## config.mk

```make
export PLATFORM = asap7
export DESIGN_NAME = sram_fifo_ctrl
export DESIGN_NICKNAME = d
export VERILOG_FILES = /design/src/rtl/sram_fifo_ctrl_pkg.sv /design/src/rtl/sram_fifo_ctrl.sv
export SDC_FILE = /design/constraint.sdc
export NUM_CORES = 1
export LEC_CHECK = 0
export BUFFER_PORTS_ARGS = -buffer_cell BUFx4_ASAP7_75t_R
export CAP_MARGIN = 0
export CELL_PAD_IN_SITES_DETAIL_PLACEMENT = 1
export CELL_PAD_IN_SITES_GLOBAL_PLACEMENT = 1
export CORE_MARGIN = 0.75
export CORE_UTILIZATION = 37
export CORNER = TC
export DETAILED_ROUTE_END_ITERATION = 10
export GPL_TIMING_DRIVEN = 0
export PLACE_DENSITY = 0.92
export SYNTH_ARGS = -nofsm -noshare
export SYNTH_HDL_FRONTEND = slang
export SYNTH_SLANG_ARGS = --single-unit
export TNS_END_PERCENT = 1
```

## constraint.sdc

```tcl
# times in ps, capacitances in fF
create_clock -name clk -period 740 [get_ports clk]
set_input_delay 111 -clock clk [delete_from_list [all_inputs] [get_ports clk]]
set_output_delay 111 -clock clk [all_outputs]
set_load 3 [all_outputs]
```

## src/rtl/sram_fifo_ctrl_pkg.sv

```systemverilog
// sram_fifo_ctrl_pkg
// Shared defaults for the SRAM-backed FWFT FIFO controller.
//   DEF_AWIDTH : default SRAM address width (depth = 2^DEF_AWIDTH)
//   DEF_DWIDTH : default data word width
package sram_fifo_ctrl_pkg;
   localparam int DEF_AWIDTH = 12;
   localparam int DEF_DWIDTH = 72;
endpackage

```

## src/rtl/sram_fifo_ctrl.sv

```systemverilog
// sram_fifo_ctrl
// First-word-fall-through FIFO controller around a dual-port SRAM macro
// (1-cycle write, combinational read). One extra word is held in the
// m_data output register, so capacity is 2^AWIDTH + 1 words.
// Ports:
//   clk, rstb              : clock, asynchronous active-low reset
//   flush                  : synchronous clear, overrides push/pop
//   s_valid/s_ready/s_data : upstream valid/ready slave port
//   m_valid/m_ready/m_data : downstream registered valid/ready master port
//   level                  : words held (SRAM + output register)
//   ram_*                  : SRAM macro pins, wired one-to-one
module sram_fifo_ctrl
   import sram_fifo_ctrl_pkg::*;
#(
   parameter int AWIDTH = DEF_AWIDTH,
   parameter int DWIDTH = DEF_DWIDTH
) (
   input  logic              clk,
   input  logic              rstb,
   input  logic              flush,
   input  logic              s_valid,
   output logic              s_ready,
   input  logic [DWIDTH-1:0] s_data,
   output logic              m_valid,
   input  logic              m_ready,
   output logic [DWIDTH-1:0] m_data,
   output logic [AWIDTH+1:0] level,
   output logic              ram_mem_en,
   output logic              ram_wea,
   output logic              ram_regceb,
   output logic [DWIDTH-1:0] ram_dina,
   output logic [AWIDTH-1:0] ram_addra,
   output logic [AWIDTH-1:0] ram_addrb,
   input  logic [DWIDTH-1:0] ram_doutb
);

   localparam int PW = AWIDTH + 1;
   localparam int LW = AWIDTH + 2;
   localparam logic [PW-1:0] FULL_CNT = {1'b1, {AWIDTH{1'b0}}};

   logic [PW-1:0]     r_wr_ptr;
   logic [PW-1:0]     r_rd_ptr;
   logic              r_rdy;
   logic              r_m_valid;
   logic [DWIDTH-1:0] r_m_data;
   logic [LW-1:0]     r_level;

   logic [PW-1:0]     w_sram_cnt;
   logic              w_sram_full;
   logic              w_sram_empty;
   logic              w_push;
   logic              w_pop_out;
   logic              w_fetch;

   // Full/empty use registered pointers only, so a word written this
   // cycle is never visible to the read side until after the edge.
   assign w_sram_cnt   = r_wr_ptr - r_rd_ptr;
   assign w_sram_full  = (w_sram_cnt == FULL_CNT);
   assign w_sram_empty = (r_wr_ptr == r_rd_ptr);

   assign s_ready   = r_rdy & ~w_sram_full & ~flush;
   assign w_push    = s_valid & s_ready;
   assign w_pop_out = r_m_valid & m_ready;
   // Refill the output register when it is empty or being drained.
   assign w_fetch   = r_rdy & ~w_sram_empty & ~flush & (~r_m_valid | m_ready);

   assign ram_wea    = w_push;
   assign ram_regceb = w_fetch;
   assign ram_mem_en = w_push | w_fetch;
   assign ram_dina   = s_data;
   assign ram_addra  = r_wr_ptr[AWIDTH-1:0];
   assign ram_addrb  = r_rd_ptr[AWIDTH-1:0];

   assign m_valid = r_m_valid;
   assign m_data  = r_m_data;
   assign level   = r_level;

   always_ff @(posedge clk or negedge rstb) begin
      if (!rstb) begin
         r_rdy     <= 1'b0;
         r_wr_ptr  <= '0;
         r_rd_ptr  <= '0;
         r_m_valid <= 1'b0;
         r_m_data  <= '0;
         r_level   <= '0;
      end else begin
         r_rdy <= 1'b1;
         if (flush) begin
            r_wr_ptr  <= '0;
            r_rd_ptr  <= '0;
            r_m_valid <= 1'b0;
            r_level   <= '0;
         end else begin
            if (w_push) r_wr_ptr <= r_wr_ptr + PW'(1);
            if (w_fetch) begin
               r_rd_ptr  <= r_rd_ptr + PW'(1);
               r_m_data  <= ram_doutb;
               r_m_valid <= 1'b1;
            end else if (w_pop_out) begin
               r_m_valid <= 1'b0;
            end
            // A fetch only moves a word from SRAM to the output register,
            // so the total changes only by push in and pop out.
            r_level <= r_level + LW'(w_push) - LW'(w_pop_out);
         end
      end
   end

endmodule
```

## After elaboration in Yosys (flattened, before gate mapping)

Index checks and enable logic that the tools add are counted.

- Add/subtract/negate cells: 5
- Eq/ne operators: 2
- Multiplexer cells: 8
- Bitwise operators: 13
- Reductions and logical operators: 4

Operators with widths:

| operator | count |
|---|---|
| 13-bit two-way mux | 4 |
| 13-bit by 1-bit adder with 13-bit output (second input constant) | 2 |
| 14-bit by 1-bit adder with 14-bit output | 1 |
| 14-bit two-way mux | 1 |
| 14-bit by 1-bit subtractor with 14-bit output | 1 |
| 13-bit == test | 1 |
| 13-bit == test (second input constant) | 1 |
| 13-bit subtractor | 1 |
| 1-bit AND | 7 |
| 1-bit NOT | 4 |
| 2-bit nonzero test | 2 |
| 1-bit two-way mux | 3 |
| 3-bit nonzero test | 1 |
| 1-bit bitwise OR | 2 |
| 2-bit AND reduction | 1 |

- Flip-flop bits (word level): 114
- Bits of input ports: 149
- Output and inout bits: 187

## Longest topological paths before layout

Gate-level depths: netlist (run 1).

- Word-level depth: 9
- Depth in mapped cells: 20
- Depth with buffers taken out: 18

## Least setup slack after synthesis (run 1)

Ideal clock, no wire load.

- Path type: register -> register
- Start point: register r_wr_ptr[5]
- End point: register r_level[12], in the netlist level[12]
- Library setup time: 18.7 ps
- Arrival time: 627.5 ps
- Setup slack: 93.8 ps
- Stages on the path, launching flop included: 20
- Path buffers: 1
- Period minus slack after synthesis: 646.2 ps
- Path through: DFFASRHQNx1 -> XNOR2x2 -> AND2x2 -> AO32x1 -> OA21x2 -> OA31x2 -> OA211x2 -> AO31x2 -> BUFx2 -> XOR2x2 -> NOR2x1 -> FAx1 -> AO21x1 -> OR4x1 -> AO21x1 -> AND2x2 -> OA21x2 -> AO21x1 -> XNOR2x2 -> AND2x2

- Word-level cells in the longest chain between the ends: 9

RTL lines:

| element | line | RTL |
|---|---|---|
| from (decl) | sram_fifo_ctrl.sv:41 | `logic [PW-1:0] r_wr_ptr;` |
| from (signal assigned) | sram_fifo_ctrl.sv:94 | `if (w_push) r_wr_ptr <= r_wr_ptr + PW'(1);` |
| 13-bit subtractor | sram_fifo_ctrl.sv:57 | `assign w_sram_cnt = r_wr_ptr - r_rd_ptr;` |
| 13-bit == test | sram_fifo_ctrl.sv:58 | `assign w_sram_full = (w_sram_cnt == FULL_CNT);` |
| 1-bit NOT | sram_fifo_ctrl.sv:61 | `assign s_ready = r_rdy & ~w_sram_full & ~flush;` |
| 1-bit AND (2 in series) | sram_fifo_ctrl.sv:61 |  |
| 1-bit AND | sram_fifo_ctrl.sv:62 | `assign w_push = s_valid & s_ready;` |
| 14-bit by 1-bit adder with 14-bit output | sram_fifo_ctrl.sv:104 | `r_level <= r_level + LW'(w_push) - LW'(w_pop_out);` |
| 14-bit by 1-bit subtractor with 14-bit output | sram_fifo_ctrl.sv:104 |  |
| 14-bit two-way mux | sram_fifo_ctrl.sv:88 | `if (flush) begin` |
| to (signal assigned) | sram_fifo_ctrl.sv:104 |  |
| to (decl) | sram_fifo_ctrl.sv:46 | `logic [LW-1:0] r_level;` |

Every way passes these cells.
A chain may end at the register's enable or synchronous reset.

## Worst setup path after layout (run 1)

- Start point: register r_wr_ptr[7]
- End point: register r_level[12], in the netlist level[12]

Same word-level chain as after synthesis.

==> results of run 1 <==
registers in the layout, summed over array words and instances (netlist names):
name      cells
level        14
r_wr_ptr     13
r_rd_ptr     13
m_valid       1
m_data       72
r_rdy         1
logic make-up (layout without fill, tap and decap cells):
logic type | after synthesis | after routing | synth area share
simple gates | 215 | 215 | 0.195
xor+xnor | 44 | 44 | 0.0719
compound gates | 135 | 135 | 0.143
buf+inv | 250 | 547 | 0.152
other cells | 1 | 115 | 0.000439
fa+ha+maj | 2 | 2 | 0.00337
flops | 114 | 114 | 0.434
how the worst max path moves through the flow:
stage	endpoint	slack (ps)	depth (start not counted)
floorplan	level[12]	94	19
global placement	level[12]	45	19
detailed placement	level[12]	38	19
CTS	level[12]	31	19
global route	level[12]	9	19
finish	level[12]	30	19
layer usage:
| metal | share of wire | wire, um |
|---|---|---|
| M4 | 0.086 | 219 |
| M5 | 0.079 | 201 |
| M7 | 0 | 0 |
| M2 | 0.35 | 887 |
| M6 | 0 | 0 |
| M3 | 0.49 | 1240 |
area by class of cell:
class	instances	share of cell area
Sequential cell	114	0.307
Multi-Input combinational cell	396	0.292
Timing Repair Buffer	265	0.197
Buffer	134	0.0707
Inverter	116	0.0369
Tie cell	115	0.0357
Clock buffer	20	0.0280
Tap cell	120	0.0248
Clock inverter	12	0.00848
worst reg2reg max path, stage by stage (launching register included):
cell and delay, ps:
DFFASRHQNx1 92, INVx3 21, OA211x2 35, AO21x1 34, AO32x1 41, OA31x2 25
OA211x2 42, AO31x2 35, BUFx2 46, XOR2x2 41, NOR2x1 15, FAx1 37
AO21x1 39, OR4x1 40, AO21x1 29, AND2x2 26, OA21x2 23, AO21x1 23
XNOR2x2 29, AND2x2 19
cell usage in the layout, fill, tap and decap left out, drive strengths merged:
cell	instances
OA21	13
OR3	14
NAND3	1
AO32	4
OAI21	8
DFFASRHQN	114
TIEHI	115
OR4	13
OA222	1
AO22	7
OR2	14
OA211	9
OR5	2
AO21	80
AND5	2
AOI21	2
AOI211	1
XOR2	6
INV	128
NOR3	2
OA221	1
AO31	3
MAJ	1
AOI22	1
AND4	5
XNOR2	38
OA31	2
BUF	419
AO33	1
FA	1
NOR2	7
AO221	2
AND3	26
AND2	103
NAND2	26
power breakdown:
part | internal (uW) | switching (uW)
Combinational | 182 | 158
Sequential | 221 | 18.7
Clock | 119 | 91.3
stage by stage:
step           hold WS, ps  setup slack (ps)  power (uW)   util
6_report              35.7              30.2         790  0.532
5_1_grt               30.9              9.47         816  0.532
4_1_cts               46.6              31.0         794  0.529
3_5_place_dp          69.9              38.4         583  0.509
3_3_place_gp          69.6              45.4         578  0.509
2_1_floorplan         72.3              93.8         446      -
==> metrics.md, run 1 <==
| Metric | Value |
|---|---|
| Slew Viols, Final | `0` |
| Tmin final | `between 700 and 800 ps` |
| Worst Hold Class | `in -> async` |
| DIE HEIGHT | `17.9 um` |
| RePlAce Congestion | `roughly 0.53` |
| Routing usage on M4 | `0.0299` |
| CP max stage cell | `DFFASRHQNx1` |
| CTS Buffer Depth | `2` |
| Synth Cell Area | `99.6 um2` |
| CP Max Fanout | `10` |
| Total global routing overflow | `0` |
| H-tree Lvls | `4` |
| Post-DRT Antenna Nets | `0` |
| Sum of negative setup slack | `0 ps` |
| CP endpoint kind | `flip-flop` |
| R2R setup slack | `30 ps` |
| CTS tree | `built` |
| Share of flip-flops with an asynchronous set or reset | `1.00` |
| Register Area | `43.2 um2` |
| Cells after DPL | `roughly 1300` |
| Post-CTS Resized | `0` |
| M2 usage | `0.195` |
| Final HPWL DP | `2.02 mm` |
| Pin count of the biggest net entering global routing | `between 100 and 150` |
| Capture point of the worst reg-to-reg path | `level[12]` |
| Root Buffer | `BUFx4` |
| Share of cells above drive strength 1 | `0.532` |
| Outcome | `finished, final reports clean` |
| Max_cap viols | `0` |
| Relative slew margins | `0.705` |
| I/O Buffers | `between 200 and 300` |
| Finished Layout Cells | `between 1000 and 1500` |
| Post-CTS setup buffers | `0` |
| Static leakage | `0.131 uW` |
| Setup crit start | `r_wr_ptr[7]` |
| Cell area after layout | `141 um2` |
| First-pass GRT wire length | `between 3 and 4 mm` |
| Setup Skew | `5.05 ps` |
| Worst path required time | `a little over 800 ps` |
| RSZ-0062 raised after global routing | `false` |
| Synth cell types | `42` |
| Top post-synthesis cells by count | `126 x BUFx2, 114 x DFFASRHQNx1, 108 x INVx1` |
| Synth Instances | `~760` |
| CP peak stage delay | `just over 90 ps` |
| CP Cell Sequence | `INVx3 > OA211x2 > AO21x1 > AO32x1 > OA31x2 > OA211x2 > AO31x2 > BUFx2 > XOR2x2 > NOR2x1 > FAx1 > AO21x1 > OR4x1 > AO21x1 > AND2x2 > OA21x2 > AO21x1 > XNOR2x2 > AND2x2` |
| Placed Area | `between 100 and 150 um2` |
| Hold buffers post-CTS | `0` |
| Tot GR Track Use | `0.0958` |
| Most common cell in the netlist | `BUFx2` |
| Power Density | `approximately 5600 nW/um2` |
| Initial core utilization | `0.376` |
| Die Area | `around 320 um2` |
| Sequential share of the synthesized area | `0.434` |
| Fill cells | `~1900` |
| Most used flip-flop cell after synthesis | `DFFASRHQNx1` |
| Drt drc | `0` |
| Final period util | `0.959` |
| Layout area overhead | `41.5%` |
| Clock latency at the later pin of the worst-skew pair | `approximately 83 ps` |
| Via Count | `8015` |
| DRT Wirelength | `2.54 mm` |
| Vias in the first global route | `between 8000 and 9000` |
| Multi-input gate area | `just over 40 um2` |
| Ys Warns | `1` |
| Cell with the most instances on the worst path | `AO21x1` |
| Pre-antenna DRT Iters | `4` |
| Clk slew on worst S/H paths | `between 15 and 20 ps` |
| Crit path max-delay family | `compound AO/OA/AOI/OAI gates` |
| Yosys top cell area share | `0.434` |
| Hold Fails Final Rpt | `0` |
| Crit path DAT | `slightly below 800 ps` |
| Vias per inst | `between 6 and 7` |
| GR peak layer | `M3` |
| Worst r2r src | `r_wr_ptr[7]` |
| Number of I/O pins | `around 340` |
| CTS buffer count | `17` |
| M3 usage | `0.199` |
| Setup crit start kind | `flip-flop` |
| Yosys top cell by area | `DFFASRHQNx1` |
| Final net count | `around 1300` |
| 1st-iter DRT viols | `95` |
| Syn_area_per_cell | `between 0.1 and 0.15 um2` |
| Drt wl/cell | `roughly 2 um` |
| Critical path type | `reg -> reg` |
| VDD IR-drop max | `just over 0.003 V` |
| Die width | `~18 um` |
| Worst slew pin tran | `between 90 and 100 ps` |
| CTS Sinks | `114` |
| Worst reg2reg path depth | `19` |
| Setup violations, final | `0` |
| Fmax achieved | `roughly 1400 MHz` |
| Core box area | `~270 um2` |
| Synth top area cells | `DFFASRHQNx1 43%, BUFx2 9.2%, AND2x2 9.0%` |
| Num rows | `60` |
| Buffer and inverter count on the worst path | `2` |
| Register bit count reported by yosys | `114` |
| N_diodes | `0` |
Note: power is estimated with default switching activity, not from simulation.
==> run 2, diff against run 1 <==
Settings changed: CORE_ASPECT_RATIO set to 2.
==> run 2 against run 1 <==
Compared with the run above: register-to-register slack improved by 3 ps; clock power up 30%; wire length is 11% higher; hold slack got worse by 1.6 ps; sequential cell count unchanged; clock skew is 1.8 ps higher; cell area increased by 2.9%; core utilization is 1.5 points higher; setup slack improved by 2.7 ps; global-route usage increased by 1.1 points; cell count grew 3.9%; critical path type unchanged; critical endpoint unchanged.
==> metrics.md, run 2 (synthesis results as in run 1) <==
| Metric | Value |
|---|---|
| Outcome | `finished, final reports clean (unchanged)` |
| Drt drc | `0 (unchanged)` |
| RePlAce Congestion | `0.569 (was 0.533)` |
| Setup Skew | `6.83 ps (was 5.05 ps)` |
| Final period util | `0.956 (was 0.959)` |
| Die width | `13.1 um (was 17.9 um)` |
| Setup violations, final | `0 (unchanged)` |
| Share of cells above drive strength 1 | `0.532 (unchanged)` |
| Hold buffers post-CTS | `0 (unchanged)` |
| M2 WL | `860 um (was 887 um)` |
| Power Density | `5910 nW/um2 (was 5610 nW/um2)` |
| Vias per inst | `5.96 (was 6.20)` |
| Number of I/O pins | `336 (unchanged)` |
| Worst slew pin tran | `92.2 ps (was 94.3 ps)` |
| DRT Wirelength | `2.82 mm (was 2.54 mm)` |
| Worst path required time | `798 ps (was 804 ps)` |
| Post-CTS setup buffers | `0 (unchanged)` |
| Worst reg2reg path depth | `19 (unchanged)` |
| Commonest non-fill, non-tap cells in the layout | `263 x BUFx4, 126 x BUFx2, 115 x TIEHIx1, 114 x DFFASRHQNx1, 108 x INVx1 (was 264 x BUFx4, 126 x BUFx2, 115 x TIEHIx1, 114 x DFFASRHQNx1, 108 x INVx1)` |
| Worst hold slack | `34.1 ps (was 35.7 ps)` |
| Setup crit start kind | `flip-flop (unchanged)` |
| Setup crit start | `r_wr_ptr[5] (was r_wr_ptr[7])` |
| Static leakage | `0.134 uW (was 0.131 uW)` |
| Relative slew margins | `0.712 (was 0.705)` |
| CP max stage cell | `DFFASRHQNx1 (unchanged)` |
| Critical path type | `reg -> reg (unchanged)` |
| Die Area | `324 um2 (was 321 um2)` |
| Root Buffer | `BUFx8 (was BUFx4)` |
| Commonest non-fill, non-tap cell in the layout | `BUFx4 (unchanged)` |
| CP Max Fanout | `10 (unchanged)` |
| Initial core utilization | `0.376 (about the same)` |
| Post-DRT Antenna Nets | `0 (unchanged)` |
| Via Count | `7996 (was 8015)` |
| Multi-input gate area | `41.2 um2 (unchanged)` |
| H-tree Lvls | `4 (unchanged)` |
| Final WS setup | `32.9 ps (was 30.2 ps)` |
| CTS Buffer Depth | `2 (unchanged)` |
| Capture point of the worst reg-to-reg path | `level[12] (unchanged)` |
| CP endpoint kind | `flip-flop (unchanged)` |
| DR WL M3 | `1.53 mm (was 1.24 mm)` |
| Tot GR Track Use | `0.106 (was 0.0958)` |
| Total global routing overflow | `0 (unchanged)` |
| Post-CTS Resized | `0 (unchanged)` |
| Worst r2r src | `r_wr_ptr[5] (was r_wr_ptr[7])` |
| Final net count | `1309 (unchanged)` |
| N_diodes | `0 (unchanged)` |
| Core box area | `265 um2 (about the same)` |
| CP Cell Sequence | `XNOR2x2 > AND2x2 > AO32x1 > OA21x2 > OA31x2 > OA211x2 > AO31x2 > BUFx2 > XOR2x2 > NOR2x1 > FAx1 > AO21x1 > OR4x1 > AO21x1 > AND2x2 > OA21x2 > AO21x1 > XNOR2x2 > AND2x2 (was INVx3 > OA211x2 > AO21x1 > AO32x1 > OA31x2 > OA211x2 > AO31x2 > BUFx2 > XOR2x2 > NOR2x1 > FAx1 > AO21x1 > OR4x1 > AO21x1 > AND2x2 > OA21x2 > AO21x1 > XNOR2x2 > AND2x2)` |
| Clock latency at the later pin of the worst-skew pair | `79 ps (was 83 ps)` |
| Fill cells | `1916 (was 1905)` |
| Drt wl/cell | `2.10 um (was 1.97 um)` |
| Num rows | `85 (was 60)` |
| M4 wire len | `314 um (was 219 um)` |
| Register Area | `43.2 um2 (unchanged)` |
| First-pass GRT wire length | `4.26 mm (was 3.96 mm)` |
| Max_cap viols | `0 (unchanged)` |
| Tmin final | `707 ps (was 710 ps)` |
| Fmax achieved | `1410 MHz (about the same)` |
| VDD IR-drop max | `0.00213 V (was 0.00306 V)` |
| Layout area overhead | `45.6% (was 41.5%)` |
| Pre-antenna DRT Iters | `3 (was 4)` |
| Final HPWL DP | `2.29 mm (was 2.02 mm)` |
| CTS tree | `built (unchanged)` |
| Clk slew on worst S/H paths | `13 ps (was 15 ps)` |
| CP peak stage delay | `81 ps (was 92 ps)` |
| Slew Viols, Final | `0 (unchanged)` |
| R2R setup slack | `33 ps (was 30 ps)` |
| Number of flip-flops in the largest register | `72 (unchanged)` |
| Sum of negative setup slack | `0 ps (unchanged)` |
| Crit path to | `level[12] (unchanged)` |
| CTS buffer count | `17 (unchanged)` |
| Hold Fails Final Rpt | `0 (unchanged)` |
| I/O Buffers | `263 (unchanged)` |
| Dpl ws | `40.7 ps (was 38.4 ps)` |
| Vias in the first global route | `8082 (was 8144)` |
| DIE HEIGHT | `24.7 um (was 17.9 um)` |
| Fin util | `0.547 (was 0.532)` |
| Final Total Pwr | `857 uW (was 790 uW)` |
| Crit path DAT | `765 ps (was 774 ps)` |
| RSZ-0062 raised after global routing | `false (unchanged)` |
| Pin count of the biggest net entering global routing | `115 (unchanged)` |
| CTS Sinks | `114 (unchanged)` |
| 1st-iter DRT viols | `80 (was 95)` |
| Worst Hold Class | `in -> async (unchanged)` |
-- run 2: cell count changes in the layout (fill, tap and decap cells not counted) --
cell	change
BUFx10	-18
BUFx16f	+16
CKINVDCx5p33	+2
CKINVDCx6p67	+2
INVx5	-2
BUFx4	-1
BUFx8	+1
-- run 2: area by class of cell --
cell class              count  area share
flip-flops and latches    114       0.298
tie cells                 115      0.0347
plain buffers             134      0.0687
well taps                 170      0.0342
multi-input cells         396       0.284
clock buffers              18      0.0378
inverters                 116      0.0359
clock inverters            14      0.0161
repair buffers            265       0.191
-- run 2: layer usage --
metal | vias up | share of wire | GRT usage
M2 | 4342 | 0.31 | 0.188
M6 | 0 | 0 | 0
M7 | - | 0 | 0
M1 | 2981 | - | -
M4 | 122 | 0.11 | 0.0423
M5 | 0 | 0.038 | 0.0341
M3 | 551 | 0.54 | 0.249
-- run 2: where the power goes --
part | leakage [uW] | total [uW] | internal [uW] | switching (uW)
logic | 0.105 | 342 | 182 | 160
clock network | 0.0105 | 275 | 169 | 106
registers | 0.0182 | 241 | 222 | 19.1
-- run 2: how the worst min path moves through the flow --
stage,startpoint,end,slack (ps),cells after the start
after floorplan,m_valid,m_valid,72,2
after global placement,m_data[17],m_data[17],70,2
after detailed placement,m_data[22],m_data[22],70,2
after CTS,flush,level[11],54,2
after global routing,rstb,level[4],31,1
final,rstb,level[4],34,1
-- run 2: per-stage QoR --
step / area [um2] / cells
after floorplan: 105 / 875
after global placement: 136 / 1308
after detailed placement: 136 / 1308
after CTS: 144 / 1340
after global routing: 145 / 1342
final: 145 / 1342
-- run 2: worst max-delay path, delay by kind of cell (launching register included) --
family	cells	cell delay [ps]
AO/OA/AOI/OAI	9	284
AND/OR/NAND/NOR	5	123
XOR/XNOR	3	117
flip-flops	1	81
buffers and inverters	1	43
adder cells (fa/ha/maj)	1	33
